--- src/rtl/multicycle_controller.sv ---
// -----------------------------------------------------------------------------
// multicycle_controller
//
// Main sequencing FSM of the multicycle RV32I core. Each instruction is walked
// through fetch / decode / execute / memory / writeback states; in every state
// the controller drives the datapath enables and mux selects for that step and
// the 2-bit ALUOp consumed by alu_decoder. FETCH, MEMREAD and MEMWRITE stall on
// the single-cycle mem_ready handshake.
//
// Ports:
//   clk        in  1  sole clock, rising edge
//   reset      in  1  synchronous, active-high; forces every output to 0
//   op         in  7  opcode field of the instruction register
//   zero       in  1  ALU zero flag (branch condition)
//   mem_ready  in  1  memory completed the current access this cycle
//   PCWrite    out 1  PC register enable
//   AdrSrc     out 1  memory address select (0 = PC, 1 = ALUOut)
//   MemWrite   out 1  memory write strobe
//   IRWrite    out 1  instruction register / OldPC enable
//   RegWrite   out 1  register file write enable
//   ResultSrc  out 2  result mux (00 ALUOut, 01 Data, 10 ALUResult)
//   ALUSrcA    out 2  ALU A select (00 PC, 01 OldPC, 10 RD1)
//   ALUSrcB    out 2  ALU B select (00 RD2, 01 ImmExt, 10 constant 4)
//   ALUOp      out 2  to alu_decoder (00 add, 01 sub, 10 funct-decoded)
//   ImmSrc     out 2  immediate format (00 I, 01 S, 10 B, 11 J)
//   illegal    out 1  one-cycle pulse in DECODE on an unsupported opcode
//   state      out 4  current state, for debug
// -----------------------------------------------------------------------------
module multicycle_controller (
    input  logic       clk,
    input  logic       reset,
    input  logic [6:0] op,
    input  logic       zero,
    input  logic       mem_ready,
    output logic       PCWrite,
    output logic       AdrSrc,
    output logic       MemWrite,
    output logic       IRWrite,
    output logic       RegWrite,
    output logic [1:0] ResultSrc,
    output logic [1:0] ALUSrcA,
    output logic [1:0] ALUSrcB,
    output logic [1:0] ALUOp,
    output logic [1:0] ImmSrc,
    output logic       illegal,
    output logic [3:0] state
);

    typedef enum logic [3:0] {
        S_FETCH    = 4'd0,
        S_DECODE   = 4'd1,
        S_MEMADR   = 4'd2,
        S_MEMREAD  = 4'd3,
        S_MEMWB    = 4'd4,
        S_MEMWRITE = 4'd5,
        S_EXECUTER = 4'd6,
        S_ALUWB    = 4'd7,
        S_EXECUTEI = 4'd8,
        S_JAL      = 4'd9,
        S_BEQ      = 4'd10
    } state_t;

    localparam logic [6:0] OP_LW   = 7'b0000011;
    localparam logic [6:0] OP_SW   = 7'b0100011;
    localparam logic [6:0] OP_RTYP = 7'b0110011;
    localparam logic [6:0] OP_IALU = 7'b0010011;
    localparam logic [6:0] OP_JAL  = 7'b1101111;
    localparam logic [6:0] OP_BEQ  = 7'b1100011;

    state_t state_r;
    state_t state_next_s;

    // Immediate format is a pure function of the opcode, independent of state.
    function automatic logic [1:0] imm_src_f(input logic [6:0] opcode);
        logic [1:0] imm;
        case (opcode)
            OP_LW:   imm = 2'b00;
            OP_IALU: imm = 2'b00;
            OP_SW:   imm = 2'b01;
            OP_BEQ:  imm = 2'b10;
            OP_JAL:  imm = 2'b11;
            default: imm = 2'b00;
        endcase
        return imm;
    endfunction

    // State register; reset loads FETCH on the first edge it is sampled high.
    always_ff @(posedge clk) begin
        if (reset) begin
            state_r <= S_FETCH;
        end else begin
            state_r <= state_next_s;
        end
    end

    // Next-state and Moore outputs; reset overrides everything so an
    // instruction in flight (e.g. a pending store) never strobes.
    always_comb begin
        state_next_s = S_FETCH;
        PCWrite      = 1'b0;
        AdrSrc       = 1'b0;
        MemWrite     = 1'b0;
        IRWrite      = 1'b0;
        RegWrite     = 1'b0;
        ResultSrc    = 2'b00;
        ALUSrcA      = 2'b00;
        ALUSrcB      = 2'b00;
        ALUOp        = 2'b00;
        ImmSrc       = 2'b00;
        illegal      = 1'b0;
        state        = 4'd0;

        if (reset) begin
            state_next_s = S_FETCH;
        end else begin
            state  = state_r;
            ImmSrc = imm_src_f(op);
            case (state_r)
                S_FETCH: begin
                    // PC+4 computed on the ALU and written straight back.
                    ALUSrcB   = 2'b10;
                    ResultSrc = 2'b10;
                    IRWrite   = mem_ready;
                    PCWrite   = mem_ready;
                    if (mem_ready) begin
                        state_next_s = S_DECODE;
                    end else begin
                        state_next_s = S_FETCH;
                    end
                end
                S_DECODE: begin
                    // OldPC + imm precomputes the branch/jump target.
                    ALUSrcA = 2'b01;
                    ALUSrcB = 2'b01;
                    case (op)
                        OP_LW:   state_next_s = S_MEMADR;
                        OP_SW:   state_next_s = S_MEMADR;
                        OP_RTYP: state_next_s = S_EXECUTER;
                        OP_IALU: state_next_s = S_EXECUTEI;
                        OP_JAL:  state_next_s = S_JAL;
                        OP_BEQ:  state_next_s = S_BEQ;
                        default: begin
                            state_next_s = S_FETCH;
                            illegal      = 1'b1;
                        end
                    endcase
                end
                S_MEMADR: begin
                    ALUSrcA = 2'b10;
                    ALUSrcB = 2'b01;
                    // op[5] separates sw (1) from lw (0).
                    if (op[5]) begin
                        state_next_s = S_MEMWRITE;
                    end else begin
                        state_next_s = S_MEMREAD;
                    end
                end
                S_MEMREAD: begin
                    AdrSrc = 1'b1;
                    if (mem_ready) begin
                        state_next_s = S_MEMWB;
                    end else begin
                        state_next_s = S_MEMREAD;
                    end
                end
                S_MEMWB: begin
                    ResultSrc    = 2'b01;
                    RegWrite     = 1'b1;
                    state_next_s = S_FETCH;
                end
                S_MEMWRITE: begin
                    // Write strobe held for the whole wait on mem_ready.
                    AdrSrc   = 1'b1;
                    MemWrite = 1'b1;
                    if (mem_ready) begin
                        state_next_s = S_FETCH;
                    end else begin
                        state_next_s = S_MEMWRITE;
                    end
                end
                S_EXECUTER: begin
                    ALUSrcA      = 2'b10;
                    ALUSrcB      = 2'b00;
                    ALUOp        = 2'b10;
                    state_next_s = S_ALUWB;
                end
                S_EXECUTEI: begin
                    ALUSrcA      = 2'b10;
                    ALUSrcB      = 2'b01;
                    ALUOp        = 2'b10;
                    state_next_s = S_ALUWB;
                end
                S_ALUWB: begin
                    ResultSrc    = 2'b00;
                    RegWrite     = 1'b1;
                    state_next_s = S_FETCH;
                end
                S_JAL: begin
                    // Jump target already in ALUOut; ALU forms OldPC+4 as link.
                    ALUSrcA      = 2'b01;
                    ALUSrcB      = 2'b10;
                    ResultSrc    = 2'b00;
                    PCWrite      = 1'b1;
                    state_next_s = S_ALUWB;
                end
                S_BEQ: begin
                    ALUSrcA      = 2'b10;
                    ALUSrcB      = 2'b00;
                    ALUOp        = 2'b01;
                    ResultSrc    = 2'b00;
                    PCWrite      = zero;
                    state_next_s = S_FETCH;
                end
                default: begin
                    // Unreachable encodings: all strobes low, recover to FETCH.
                    state_next_s = S_FETCH;
                end
            endcase
        end
    end

endmodule
--- config.mk ---
export PLATFORM = asap7
export DESIGN_NAME = multicycle_controller
export DESIGN_NICKNAME = d
export VERILOG_FILES = /design/src/rtl/multicycle_controller.sv
export SDC_FILE = /design/constraint.sdc
export NUM_CORES = 1
export LEC_CHECK = 0
export ABC_AREA = 1
export BUFFER_PORTS_ARGS = -buffer_cell BUFx2_ASAP7_75t_R
export CAP_MARGIN = 15
export CORE_MARGIN = 1
export CORE_UTILIZATION = 55
export CORNER = TC
export DETAILED_ROUTE_END_ITERATION = 7
export PLACE_DENSITY = 0.95
export SLEW_MARGIN = 20
export SYNTH_ARGS = -nofsm -noshare
export SYNTH_HDL_FRONTEND = slang
export SYNTH_SLANG_ARGS = --single-unit
--- constraint.sdc ---
# times in ps, capacitances in fF
create_clock -name clk -period 340 [get_ports clk]
set_input_delay 17 -clock clk [delete_from_list [all_inputs] [get_ports clk]]
set_output_delay 17 -clock clk [all_outputs]
set_load 10 [all_outputs]
=== Yosys cells after proc, flatten, opt, wreduce, memory -nomap -nowiden ===
Cells that the tools add are included.

* Word-level logic and storage cells: 58
* Bits in registers: 4
* Input bits: 11

* Reduce and logical (&&, ||, !) cells: 11
* Eq/ne operators: 16
* Muxes and demuxes: 30

{| class="wikitable"
|+ Operator list
! operator !! count
|-
| $pmux W4 S6 || 1
|-
| $pmux W4 S5 || 1
|-
| $eq A4 B3 Y1 const B || 4
|-
| $pmux W2 S2 || 4
|-
| $eq A7 B6 Y1 const B || 2
|-
| $eq A7 B7 Y1 const B || 2
|-
| $mux W1 || 13
|-
| $eq A4 B4 Y1 const B || 3
|-
| $reduce_or A2 Y1 || 6
|-
| $mux W2 || 5
|-
| $mux W3 || 3
|-
| $eq A4 B2 Y1 const B || 2
|-
| $eq A7 B2 Y1 const B || 1
|-
| $eq A7 B5 Y1 const B || 1
|-
| $pmux W2 S3 || 1
|-
| $reduce_or A3 Y1 || 2
|-
| $reduce_or A6 Y1 || 1
|-
| $eq A4 B1 Y1 const B || 1
|-
| $logic_not A4 Y1 || 1
|-
| $mux W4 || 1
|-
| $reduce_or A4 Y1 || 1
|-
| $pmux W1 S3 || 1
|}

=== Logic depth before layout (Yosys ltp) ===
Gate-level depths: netlist of the first run.

* Word-level depth: 5
* Gate-level depth with buffers: 7
* Gate-level depth less buffers: 6

=== Worst setup path after synthesis of the first run ===
OpenSTA, ideal clock, no wires.

* Path kind: register to output
* Start point: register state_r[2]
* End point: output port AdrSrc
* Cell stages (with the launch flop): 6
* Path buffers: 1
* Arrival: 251.9 ps
* Data required time: 323.0 ps
* Setup slack: 71.1 ps
* Path through: DFFHQNx1 -> BUFx6f -> NOR2x2 -> NAND2x1 -> NOR2x1 -> AO21x1

* Word-level cells in the longest chain between the ends: 4
* Elaborated cells on any way between the ends: 5

{| class="wikitable"
|+ Ends and longest elaborated chain
! what !! line !! source
|-
| start, declared || 70 || <nowiki>state_t state_r;</nowiki>
|-
| start signal, assigned || 92 || <nowiki>state_r <= state_next_s;</nowiki>
|-
| $eq A4 B3 Y1 or $eq A4 B2 Y1 (tied branches) || 118 || <nowiki>case (state_r)</nowiki>
|-
| $reduce_or A2 Y1 (no line) * || n/a ||
|-
| $mux W1 * || 118 ||
|-
| $mux W1 * || 113 || <nowiki>if (reset) begin</nowiki>
|-
| end, declared || 36 || <nowiki>output logic AdrSrc,</nowiki>
|}

Mark *: on every way between the ends. The rest lies on a longest branch, timed or not.

=== Final worst setup path of the first run ===
* Start point: register state_r[3]
* End point: output port PCWrite

* Word-level cells in the longest chain between the ends: 3
* Elaborated cells on any way between the ends: 5

{| class="wikitable"
|+ Ends and longest elaborated chain
! what !! line !! source
|-
| $eq A4 B4 Y1 or $logic_not A4 Y1 (tied branches) || 118 ||
|-
| $pmux W1 S3 * || 118 ||
|-
| $mux W1 * || 113 ||
|-
| end, declared || 35 || <nowiki>output logic PCWrite,</nowiki>
|}

Marks and branches as above.

==> reports/results.tsv, run 1 <==
stage	metric	value	unit
sta	worst_pin_slew	91.7	ps
clocking	insertion_delay	34	ps
yosys	synth_area_leaders	NOR2x1 15%, DFFHQNx1 9.8%, NAND3x1 9.4%	
routing	vias	998	
cells_and_area	top_register	state_r	
placement	port_buffers	30	
run	cap_viol_max_count	0	
yosys	synthCells	109	
yosys	synthXorXnorAreaFrac	0	
cells_and_area	multi_input_area	9.19	um^2
yosys	synth_top_area_frac	0.154	
routing	ant_nets	0	
yosys	synthAdderAreaFrac	0	
die	dieArea	44.3	um^2
global_routing	grt_overflow	0	
sta	fmax	3290	MHz
cells_and_area	largest_reg_flops	4	
cells_and_area	reg_top3	state_r: 4 flops	
worst_setup_path	cp_common_cell	NAND2x1	
worst_setup_path	end_kind	output port	
worst_setup_path	critPathBufInv	1	
routing	dr_wl_m3	132	um
clocking	cts_tree	done	
clocking	htree_levels	1	
worst_setup_path	path_cells	NAND2x1, NOR2x2, NAND2x1, OA21x2, AOI21x1, BUFx2	
sta	holdWs	39.9	ps
clocking	numCtsBuffers	3	
yosys	synth.net_count	120	
worst_setup_path	worstPathArrival	287	ps
worst_setup_path	crit-reg2reg-capture	state_r[3]	
sta	finalCritPeriodShare	0.894	
worst_setup_path	max_stage_delay	84	ps
routing	drt-m2-wl	73	um
pwr	power	53.2	uW
pwr	vdd_ir_drop_max	0.00157	V
clocking	cts_sinks	4	
worst_setup_path	cp_top_family	simple AND/OR/NAND/NOR gates	
worst_setup_path	worstSetupStartpoint	state_r[3]	
yosys	synth_warnings	1	
placement	gp_congestion	0.492	
worst_setup_path	cp_max_fo	7	
worst_setup_path	cp.required	323	ps
routing	dr_wl_m4	23	um
placement	dp_hpwl	216	um
sta	rsz0062_at_grt	false	
cells_and_area	seqCellArea	1.17	um^2
routing	wire_per_inst	1.44	um
cells_and_area	diodes	0	
routing	dr.pass1.iters	2	
yosys	synth_compound_area_frac	0.188	
sta	slew_viol_final	0	
pwr	p_per_area	3670	mW/mm^2
yosys	yosysTopAreaCell	NOR2x1	
worst_setup_path	critical_path_class	flop to output port	
sta	setup_viol	0	
die	rows	16	
sta	finalClockSkew	1.22	ps
yosys	syn_area_per_cell	0.110	um^2
clocking	cts_setup_buffers	0	
yosys	synth_ff_type	DFFHQNx1	
clocking	clk_pin_slew_worst_paths	10	ps
run_status	outcome	finished clean	
sta	tns	0	ps
routing	first_iter_violations	1	
routing	viasPerCell	5.91	
cells_and_area	syn2layout_area_growth	21.6	%
sta	slew_headroom	0.713	
worst_hold_path	holdCritStartpoint	op[5]	
cells_and_area	fill_cells	131	
worst_setup_path	cp_slowest_cell	DFFHQNx1	
yosys	ys_types	24	
yosys	synth_area	11.9	um^2
cells_and_area	layout_commonest_cell	BUFx2	
sta	final_hold_viol_count	0	
sta	fin_crit	304	ps
cells_and_area	final_cell_mix	33 x BUFx2, 21 x NOR2x1, 12 x NAND2x1	
yosys	yosysSeqAreaShare	0.0977	
yosys	synth_simple_gate_area_share	0.581	
cells_and_area	drive_above_1_share	0.409	
die	ios	31	
clocking	cts_hold_buf	0	
die	die_width	6.66	um
die	initial_utilization	0.602	
yosys	yosys_register_bits	4	
routing	routed_wl	243	um
global_routing	grt_pass1_vias	987	
global_routing	grt_pass1_wl	401	um
cells_and_area	nets	150	
worst_setup_path	regToRegStartpoint	state_r[1]	
clocking	cts.repair.resized	0	
worst_setup_path	reg2reg_depth	6	
worst_hold_path	holdPathEnd	state_r[3]	
global_routing	track_usage	0.0724	
worst_setup_path	critPathLaunchType	flop	
worst_hold_path	hold_depth	4	
worst_setup_path	reg2reg_setup_slack	103	ps
yosys	synthArstFlopShare	0	
routing	drc	0	
worst_hold_path	min-delay-path-class	primary input to flop	
pwr	leakage	13.5	nW
die	coreArea	19.8	um^2
global_routing	grt_max_degree	12	
die	die_h	6.66	um
yosys	synth_comb_area_leader	simple AND/OR/NAND/NOR gates	
clocking	cts_buffer_depth	2	
clocking	root_buffer	BUFx2	
## logic make-up (layout without fill, tap and decap cells)
| family | count (synthesis) | in the layout |
|---|---|---|
| compound gates | 20 | 20 |
| buf+inv | 20 | 48 |
| flops | 4 | 4 |
| simple gates | 65 | 65 |
## layer usage
layer | vias up | global-route usage | part of all wire
M7 | - | 0 | 0
M6 | 0 | 0 | 0
M5 | 0 | 0.0368 | 0.053
M4 | 17 | 0.0233 | 0.095
M3 | 64 | 0.170 | 0.54
M2 | 515 | 0.120 | 0.30
M1 | 402 | - | -
## area by class of cell
| cell class | count | area share |
|---|---|---|
| multi-input cells | 85 | 0.633 |
| repair buffers | 31 | 0.157 |
| flip-flops and latches | 4 | 0.0803 |
| well taps | 32 | 0.0643 |
| inverters | 14 | 0.0512 |
| clock buffers | 3 | 0.0151 |
## power breakdown
part	internal, mW	switching [mW]	leakage, nW
clock	0.00886	0.00541	0.205
sequential	0.0144	0.000774	0.883
combinational	0.00695	0.0168	12.4
## cell usage after synthesis (4+ instances only)
| cell type | instances |
|---|---|
| NOR2x1 | 21 |
| NAND2x1 | 12 |
| INVx1 | 10 |
| AOI21x1 | 8 |
| AND2x2 | 7 |
| NAND3x1 | 7 |
| NOR2x2 | 5 |
| AO21x1 | 4 |
| DFFHQNx1 | 4 |
| OAI21x1 | 4 |
## worst reg2reg max path, stage delays in order, from the launching register on
cell	delay (ps)
DFFHQNx1	77
BUFx3	40
INVx2	10
NOR2x1	19
AO21x1	33
OAI21x1	32
NOR2x2	19
## through the flow
step	setup slack (ps)	util	instances	instance area (um^2)
floorplan	71.1	-	109	11.9
global placement	78.8	0.721	166	14.3
detailed placement	75.3	0.721	166	14.3
CTS	37.7	0.732	169	14.5
global route	27.7	0.732	169	14.5
finish	35.9	0.732	169	14.5
## how the worst max path moves through the flow
stage | depth (start not counted) | to | slack (ps)
3_3_place_gp | 7 | illegal | 79
3_5_place_dp | 6 | PCWrite | 75
2_1_floorplan | 5 | AdrSrc | 71
6_report | 6 | PCWrite | 36
5_1_grt | 6 | PCWrite | 28
4_1_cts | 6 | PCWrite | 38
Note: power is estimated with default switching activity, not from simulation.
==> run 2, diff against run 1 <==
--- a/config.mk
+++ b/config.mk
@@ -13,6 +13,7 @@
 export CORNER = TC
 export DETAILED_ROUTE_END_ITERATION = 7
 export PLACE_DENSITY = 0.95
+export SETUP_SLACK_MARGIN = 50.0
 export SLEW_MARGIN = 20
 export SYNTH_ARGS = -nofsm -noshare
 export SYNTH_HDL_FRONTEND = slang
==> run 2 against run 1 <==
  * Critical path depth stayed put
  * Wire length is 0.41% lower
  * Sequential power hardly changed
  * Global-route usage is 0.10 points higher
  * Clock skew hardly changed
  * Hold slack worse by 0.91 ps
  * Power is 0.62% higher
  * Critical endpoint unchanged
  * Largest cell class unchanged
==> reports/results.tsv, run 2 (same netlist as run 1, synthesis figures left out) <==
stage	metric	value	unit
run_status	outcome	finished clean	
cells_and_area	finalInstanceArea	14.8	um^2
sta	finalCritPeriodShare	0.831	
worst_setup_path	cp_slowest_cell	DFFHQNx2	
sta	finalClockSkew	1.27	ps
cells_and_area	layout_commonest_cell	BUFx2	
worst_setup_path	cp_max_fo	7	
worst_setup_path	path_cells	NAND2x2, NOR2x2, NAND2x1, OA21x2, AOI21x1, BUFx2	
worst_setup_path	critPathBufInv	1	
routing	first_iter_violations	1	
cells_and_area	final_cell_mix	33 x BUFx2, 21 x NOR2x1, 10 x INVx1, 10 x NAND2x1, 8 x AOI21x1	
sta	slew_headroom	0.773	
cells_and_area	diodes	0	
global_routing	grt_pass1_wl	407	um
worst_setup_path	critPathLaunchType	flop	
worst_setup_path	critical_path_class	flop to output port	
routing	routed_wl	242	um
global_routing	grt_max_degree	12	
clocking	cts_sinks	4	
die	rows	16	
die	ios	31	
cells_and_area	reg_top3	state_r: 4 flops	
sta	worst_pin_slew	72.6	ps
sta	final_hold_viol_count	0	
placement	dp_hpwl	216	um
clocking	insertion_delay	34	ps
clocking	cts_buffer_depth	2	
worst_setup_path	max_stage_delay	84	ps
sta	setup_viol	0	
clocking	clk_pin_slew_worst_paths	10	ps
die	initial_utilization	0.602	
worst_setup_path	reg2reg_setup_slack	117	ps
cells_and_area	fin_util	0.749	
cells_and_area	final_cells	170	
placement	gp_congestion	0.492	
routing	wire_per_inst	1.42	um
sta	tns	0	ps
sta	fmax	3540	MHz
placement	placedCellCount	166	
sta	slew_viol_final	0	
routing	vias	977	
global_routing	track_usage	0.0734	
die	die_h	6.66	um
cells_and_area	top_register	state_r	
placement	pre_cts_slack	75.3	ps
worst_setup_path	worstPathArrival	266	ps
cells_and_area	largest_reg_flops	4	
die	coreArea	19.8	um^2
clocking	root_buffer	BUFx2	
global_routing	grt_overflow	0	
global_routing	grt_pass1_vias	1002	
sta	fin_crit	283	ps
cells_and_area	syn2layout_area_growth	24.3	%
cells_and_area	nets	151	
pwr	vdd_ir_drop_max	0.00161	V
die	die_width	6.66	um
routing	drc	0	
pwr	p_per_area	3610	mW/mm^2
sta	rsz0062_at_grt	false	
die	dieArea	44.3	um^2
sta	holdWs	39.0	ps
cells_and_area	drive_above_1_share	0.457	
clocking	htree_levels	1	
clocking	numCtsBuffers	3	
routing	dr.pass1.iters	2	
sta	layout_setup_ws	57.4	ps
placement	port_buffers	30	
worst_hold_path	min-delay-path-class	primary input to flop	
clocking	cts_tree	done	
worst_setup_path	cp_top_family	flip-flops	
routing	viasPerCell	5.75	
worst_setup_path	cp.required	323	ps
pwr	leakage	14.3	nW
worst_setup_path	end_kind	output port	
run	cap_viol_max_count	0	
pwr	power	53.6	uW
clocking	cts_hold_buf	0	
placement	placedInstanceArea	14.3	um^2
routing	ant_nets	0	
## run 2: what timing repair did
action | CTS | global route
hold endpoints to repair | 0 | 0
endpoints found under the setup margin | 3 | 1
resized for setup | 5 | 1
setup buffers | 1 | 0
## run 2: final timing paths
path                   start    endpoint  cells after the start
setup / recovery  state_r[3]     PCWrite                      6
hold / removal         op[5]  state_r[3]                      4
setup reg to reg  state_r[0]  state_r[3]                      6
hold reg to reg   state_r[1]  state_r[0]                      4
## run 2: cell type report
class / count / area [um^2]
Multi-Input combinational cell: 85 / 9.30
Fill cell: 128 / 4.99
Timing Repair Buffer: 32 / 2.42
Sequential cell: 4 / 1.22
Tap cell: 32 / 0.933
Inverter: 14 / 0.744
Clock buffer: 3 / 0.219
## run 2: worst register-to-register path: stages (launching register included)
cell and delay (ps):
DFFHQNx2 79, INVx4 21, NOR2x2 22, NAND2x2 22, NAND2x2 18, OAI21x1 35
NOR2x2 19
## run 2: power by group
part           switching (mW)  leakage (nW)  total, mW  internal, mW
Clock                 0.00540         0.205     0.0143       0.00886
Sequential           0.000820          1.10     0.0154        0.0145
Combinational          0.0169          13.0     0.0240       0.00709
Total                  0.0231          14.3     0.0536        0.0305
## run 2: per-layer routing
metal / vias up / GRT usage / routed length, um / part of all wire
M6: 0 / 0 / 0 / 0
M3: 54 / 0.172 / 131 / 0.54
M5: 0 / 0.0368 / 13 / 0.054
M4: 17 / 0.0233 / 21 / 0.087
M2: 502 / 0.122 / 75 / 0.31
M1: 404 / - / - / -
M7: - / 0 / 0 / 0
==> run 3, diff against run 2 <==
--- a/config.mk
+++ b/config.mk
@@ -5,14 +5,14 @@
 export SDC_FILE = /design/constraint.sdc
 export NUM_CORES = 1
 export LEC_CHECK = 0
-export ABC_AREA = 1
+export ABC_AREA = 0
 export BUFFER_PORTS_ARGS = -buffer_cell BUFx2_ASAP7_75t_R
 export CAP_MARGIN = 15
 export CORE_MARGIN = 1
-export CORE_UTILIZATION = 55
+export CORE_UTILIZATION = 43
 export CORNER = TC
 export DETAILED_ROUTE_END_ITERATION = 7
-export PLACE_DENSITY = 0.95
+export PLACE_DENSITY = 0.86
 export SETUP_SLACK_MARGIN = 50.0
 export SLEW_MARGIN = 20
 export SYNTH_ARGS = -nofsm -noshare
==> constraint.sdc (replaced) <==
# times in ps, capacitances in fF
create_clock -name clk -period 250 [get_ports clk]
set_input_delay 12.5 -clock clk [delete_from_list [all_inputs] [get_ports clk]]
set_output_delay 12.5 -clock clk [all_outputs]
set_load 10 [all_outputs]
==> run 3 against run 2 <==
  * Sequential power up 30%
  * Power increased by 46%
  * Global-route usage up 0.50 points
  * Sequential share of layout area shrank 0.52 points
  * Clock skew is 0.40 ps higher
  * Critical path type unchanged
  * Largest cell class unchanged
  * Highest routed layer unchanged
==> reports/results.tsv, run 3 <==
stage	metric	value	unit
worst_setup_path	reg2reg_setup_slack	32	ps
routing	viasPerCell	6.04	
yosys	synthXorXnorAreaFrac	0.0349	
clocking	htree_levels	1	
routing	dr_wl_m3	151	um
sta	finalCritPeriodShare	0.969	
worst_setup_path	cp.required	238	ps
yosys	synth_simple_gate_area_share	0.390	
routing	wire_per_inst	1.65	um
yosys	synth.net_count	98	
placement	placedCellCount	150	
cells_and_area	final_cell_mix	17 x BUFx2, 17 x BUFx6f, 17 x BUFx3	
sta	worst_pin_slew	59.4	ps
pwr	switching_power	29.5	uW
worst_setup_path	cp_max_fo	3	
routing	drc	0	
worst_setup_path	cp_top_family	flip-flops	
worst_hold_path	min-delay-path-class	primary input to flop	
worst_setup_path	end_kind	output port	
yosys	syn_area_per_cell	0.106	um^2
yosys	yosysSeqAreaShare	0.127	
pwr	intPower	48.8	uW
sta	holdWs	26.2	ps
worst_hold_path	holdCritStartpoint	op[5]	
routing	vias	997	
worst_setup_path	crit-reg2reg-capture	state_r[2]	
global_routing	grt_max_degree	11	
yosys	synth_top_area_frac	0.127	
cells_and_area	syn2layout_area_growth	66.1	%
pwr	leakage	20.3	nW
cells_and_area	fin_util	0.771	
yosys	synthAdderAreaFrac	0.0143	
die	initial_utilization	0.464	
die	dieArea	43.9	um^2
routing	dr.pass1.iters	2	
sta	setup_viol	0	
cells_and_area	diodes	0	
cells_and_area	drive_above_1_share	0.699	
sta	final_hold_viol_count	0	
pwr	switching_share	0.377	
clocking	insertion_delay	35	ps
sta	fmax	4130	MHz
cells_and_area	largest_reg_flops	4	
worst_hold_path	holdPathEnd	state_r[3]	
placement	dp_hpwl	186	um
worst_hold_path	hold_depth	4	
routing	first_iter_violations	22	
yosys	synth_area_leaders	DFFHQNx1 13%, OA21x2 11%, AND2x2 8.6%	
sta	rsz0062_at_grt	true	
yosys	synth_ff_type	DFFHQNx1	
worst_setup_path	cp_slowest_cell	DFFHQNx1	
die	coreArea	19.8	um^2
sta	slew_headroom	0.814	
yosys	synth.most_common_cell	OA21x2	
worst_setup_path	worstPathArrival	230	ps
global_routing	grt_overflow	0	
pwr	vdd_ir_drop_max	0.00284	V
worst_setup_path	critical_path_class	flop to output port	
worst_setup_path	max_stage_delay	58	ps
routing	ant_nets	0	
yosys	synthArstFlopShare	0	
yosys	synth_compound_area_frac	0.314	
die	rows	16	
placement	port_buffers	30	
die	die_h	6.63	um
worst_setup_path	path_cells	BUFx3, AND2x4, AND4x2, AO32x2, BUFx6f	
worst_setup_path	reg2reg_depth	6	
sta	finalClockSkew	1.68	ps
yosys	yosysTopAreaCell	DFFHQNx1	
yosys	synthTopCellsByCount	10 x OA21x2, 9 x AND2x2, 9 x INVx1	
cells_and_area	top_register	state_r	
pwr	pwr-share-seq	0.255	
clocking	cts_tree	done	
sta	tns	0	ps
pwr	power	78.4	uW
clocking	cts_sinks	4	
pwr	power_frac_clock	0.255	
pwr	pwr-share-comb	0.490	
yosys	synth_comb_area_leader	simple AND/OR/NAND/NOR gates	
sta	fin_crit	242	ps
worst_setup_path	critPathBufInv	2	
routing	dr_wl_m4	25	um
clocking	clk_pin_slew_worst_paths	11	ps
yosys	yosys_register_bits	4	
die	ios	31	
clocking	numCtsBuffers	3	
clocking	root_buffer	BUFx2	
run	cap_viol_max_count	0	
yosys	synth_warnings	1	
run_status	outcome	finished clean	
die	die_width	6.63	um
cells_and_area	final_cells	165	
global_routing	track_usage	0.0784	
clocking	cts_buffer_depth	2	
pwr	p_per_area	5130	mW/mm^2
routing	drt-m2-wl	87	um
global_routing	grt_pass1_wl	424	um
routing	routed_wl	273	um
clocking	cts_hold_buf	0	
worst_setup_path	critPathLaunchType	flop	
cells_and_area	nets	146	
placement	gp_congestion	0.494	
cells_and_area	reg_top3	state_r: 4 flops	
global_routing	grt_pass1_vias	969	
yosys	ys_types	30	
yosys	synthCells	87	
worst_setup_path	regToRegStartpoint	state_r[2]	
yosys	synth_area	9.20	um^2
sta	slew_viol_final	0	
run 3: cell types whose count changed after synthesis, moves of 3 or more:
| cell | before | now |
|---|---|---|
| AND4x2 | 0 | 3 |
| NAND3x1 | 7 | 0 |
| AOI21x1 | 8 | 1 |
| OA211x2 | 0 | 3 |
| OAI21x1 | 4 | 1 |
| NAND2x1 | 12 | 3 |
| NOR2x2 | 5 | 0 |
| OA21x2 | 2 | 10 |
| AND3x1 | 3 | 6 |
| NOR2x1 | 21 | 7 |
run 3: power by group through the flow:
stage	sequential, mW	combinational (mW)	clock [mW]
floorplan	0.0203	0.0252	0
global placement	0.0206	0.0325	0
detailed placement	0.0206	0.0329	0
CTS	0.0200	0.0372	0.0199
global route	0.0201	0.0394	0.0211
finish	0.0200	0.0384	0.0199
run 3: area by class of cell:
cell class	count	area, um^2
Sequential cell	4	1.18
Fill cell	110	4.55
Timing Repair Buffer	49	5.10
Tap cell	32	0.933
Multi-Input combinational cell	67	7.32
Inverter	10	0.525
Clock buffer	3	0.219
run 3: per-layer routing:
layer / vias to the layer above / share of wire / global-route usage
M5: 0 / 0.033 / 0.0382
M4: 11 / 0.092 / 0.0245
M2: 527 / 0.32 / 0.131
M3: 56 / 0.55 / 0.185
M6: 0 / 0 / 0
M1: 403 / - / -
M7: - / 0 / 0
run 3: how the worst max path moves through the flow:
stage	startpoint	end	slack, ps	cells past startpoint
after floorplan	state_r[0]	PCWrite	20	4
after global placement	state_r[0]	illegal	22	5
after detailed placement	state_r[0]	illegal	21	5
after CTS	state_r[0]	PCWrite	8	5
after global routing	state_r[0]	illegal	0.09	5
final	state_r[0]	PCWrite	8	5
run 3: repair_timing:
item | in CTS | in global routing
hold endpoints to repair | 0 | 0
pin swaps | 11 | 6
gates resized for setup | 47 | 6
setup endpoints to repair | 20 | 20
setup buffers | 10 | 2
run 3: cells by family (layout without fill, tap and decap cells):
| group | count (synthesis) | after routing |
|---|---|---|
| fa+ha+maj | 1 | 1 |
| buf+inv | 16 | 62 |
| flops | 4 | 4 |
| simple gates | 37 | 37 |
| compound gates | 27 | 27 |
| xor+xnor | 2 | 2 |
run 3: through the flow:
| stage | setup WS (ps) | instance area [um^2] |
|---|---|---|
| after global placement | 22.2 | 12.6 |
| after floorplan | 20.1 | 9.51 |
| after global routing | 0.0897 | 15.3 |
| final | 7.63 | 15.3 |
| after detailed placement | 21.2 | 12.6 |
| after CTS | 7.77 | 14.9 |
run 3: worst register-to-register path, delay by kind of cell (launching register included):
family	cells	stage delay, ps
AOI/OAI and AO/OA	4	91
buffers and inverters	2	48
DFF	1	75
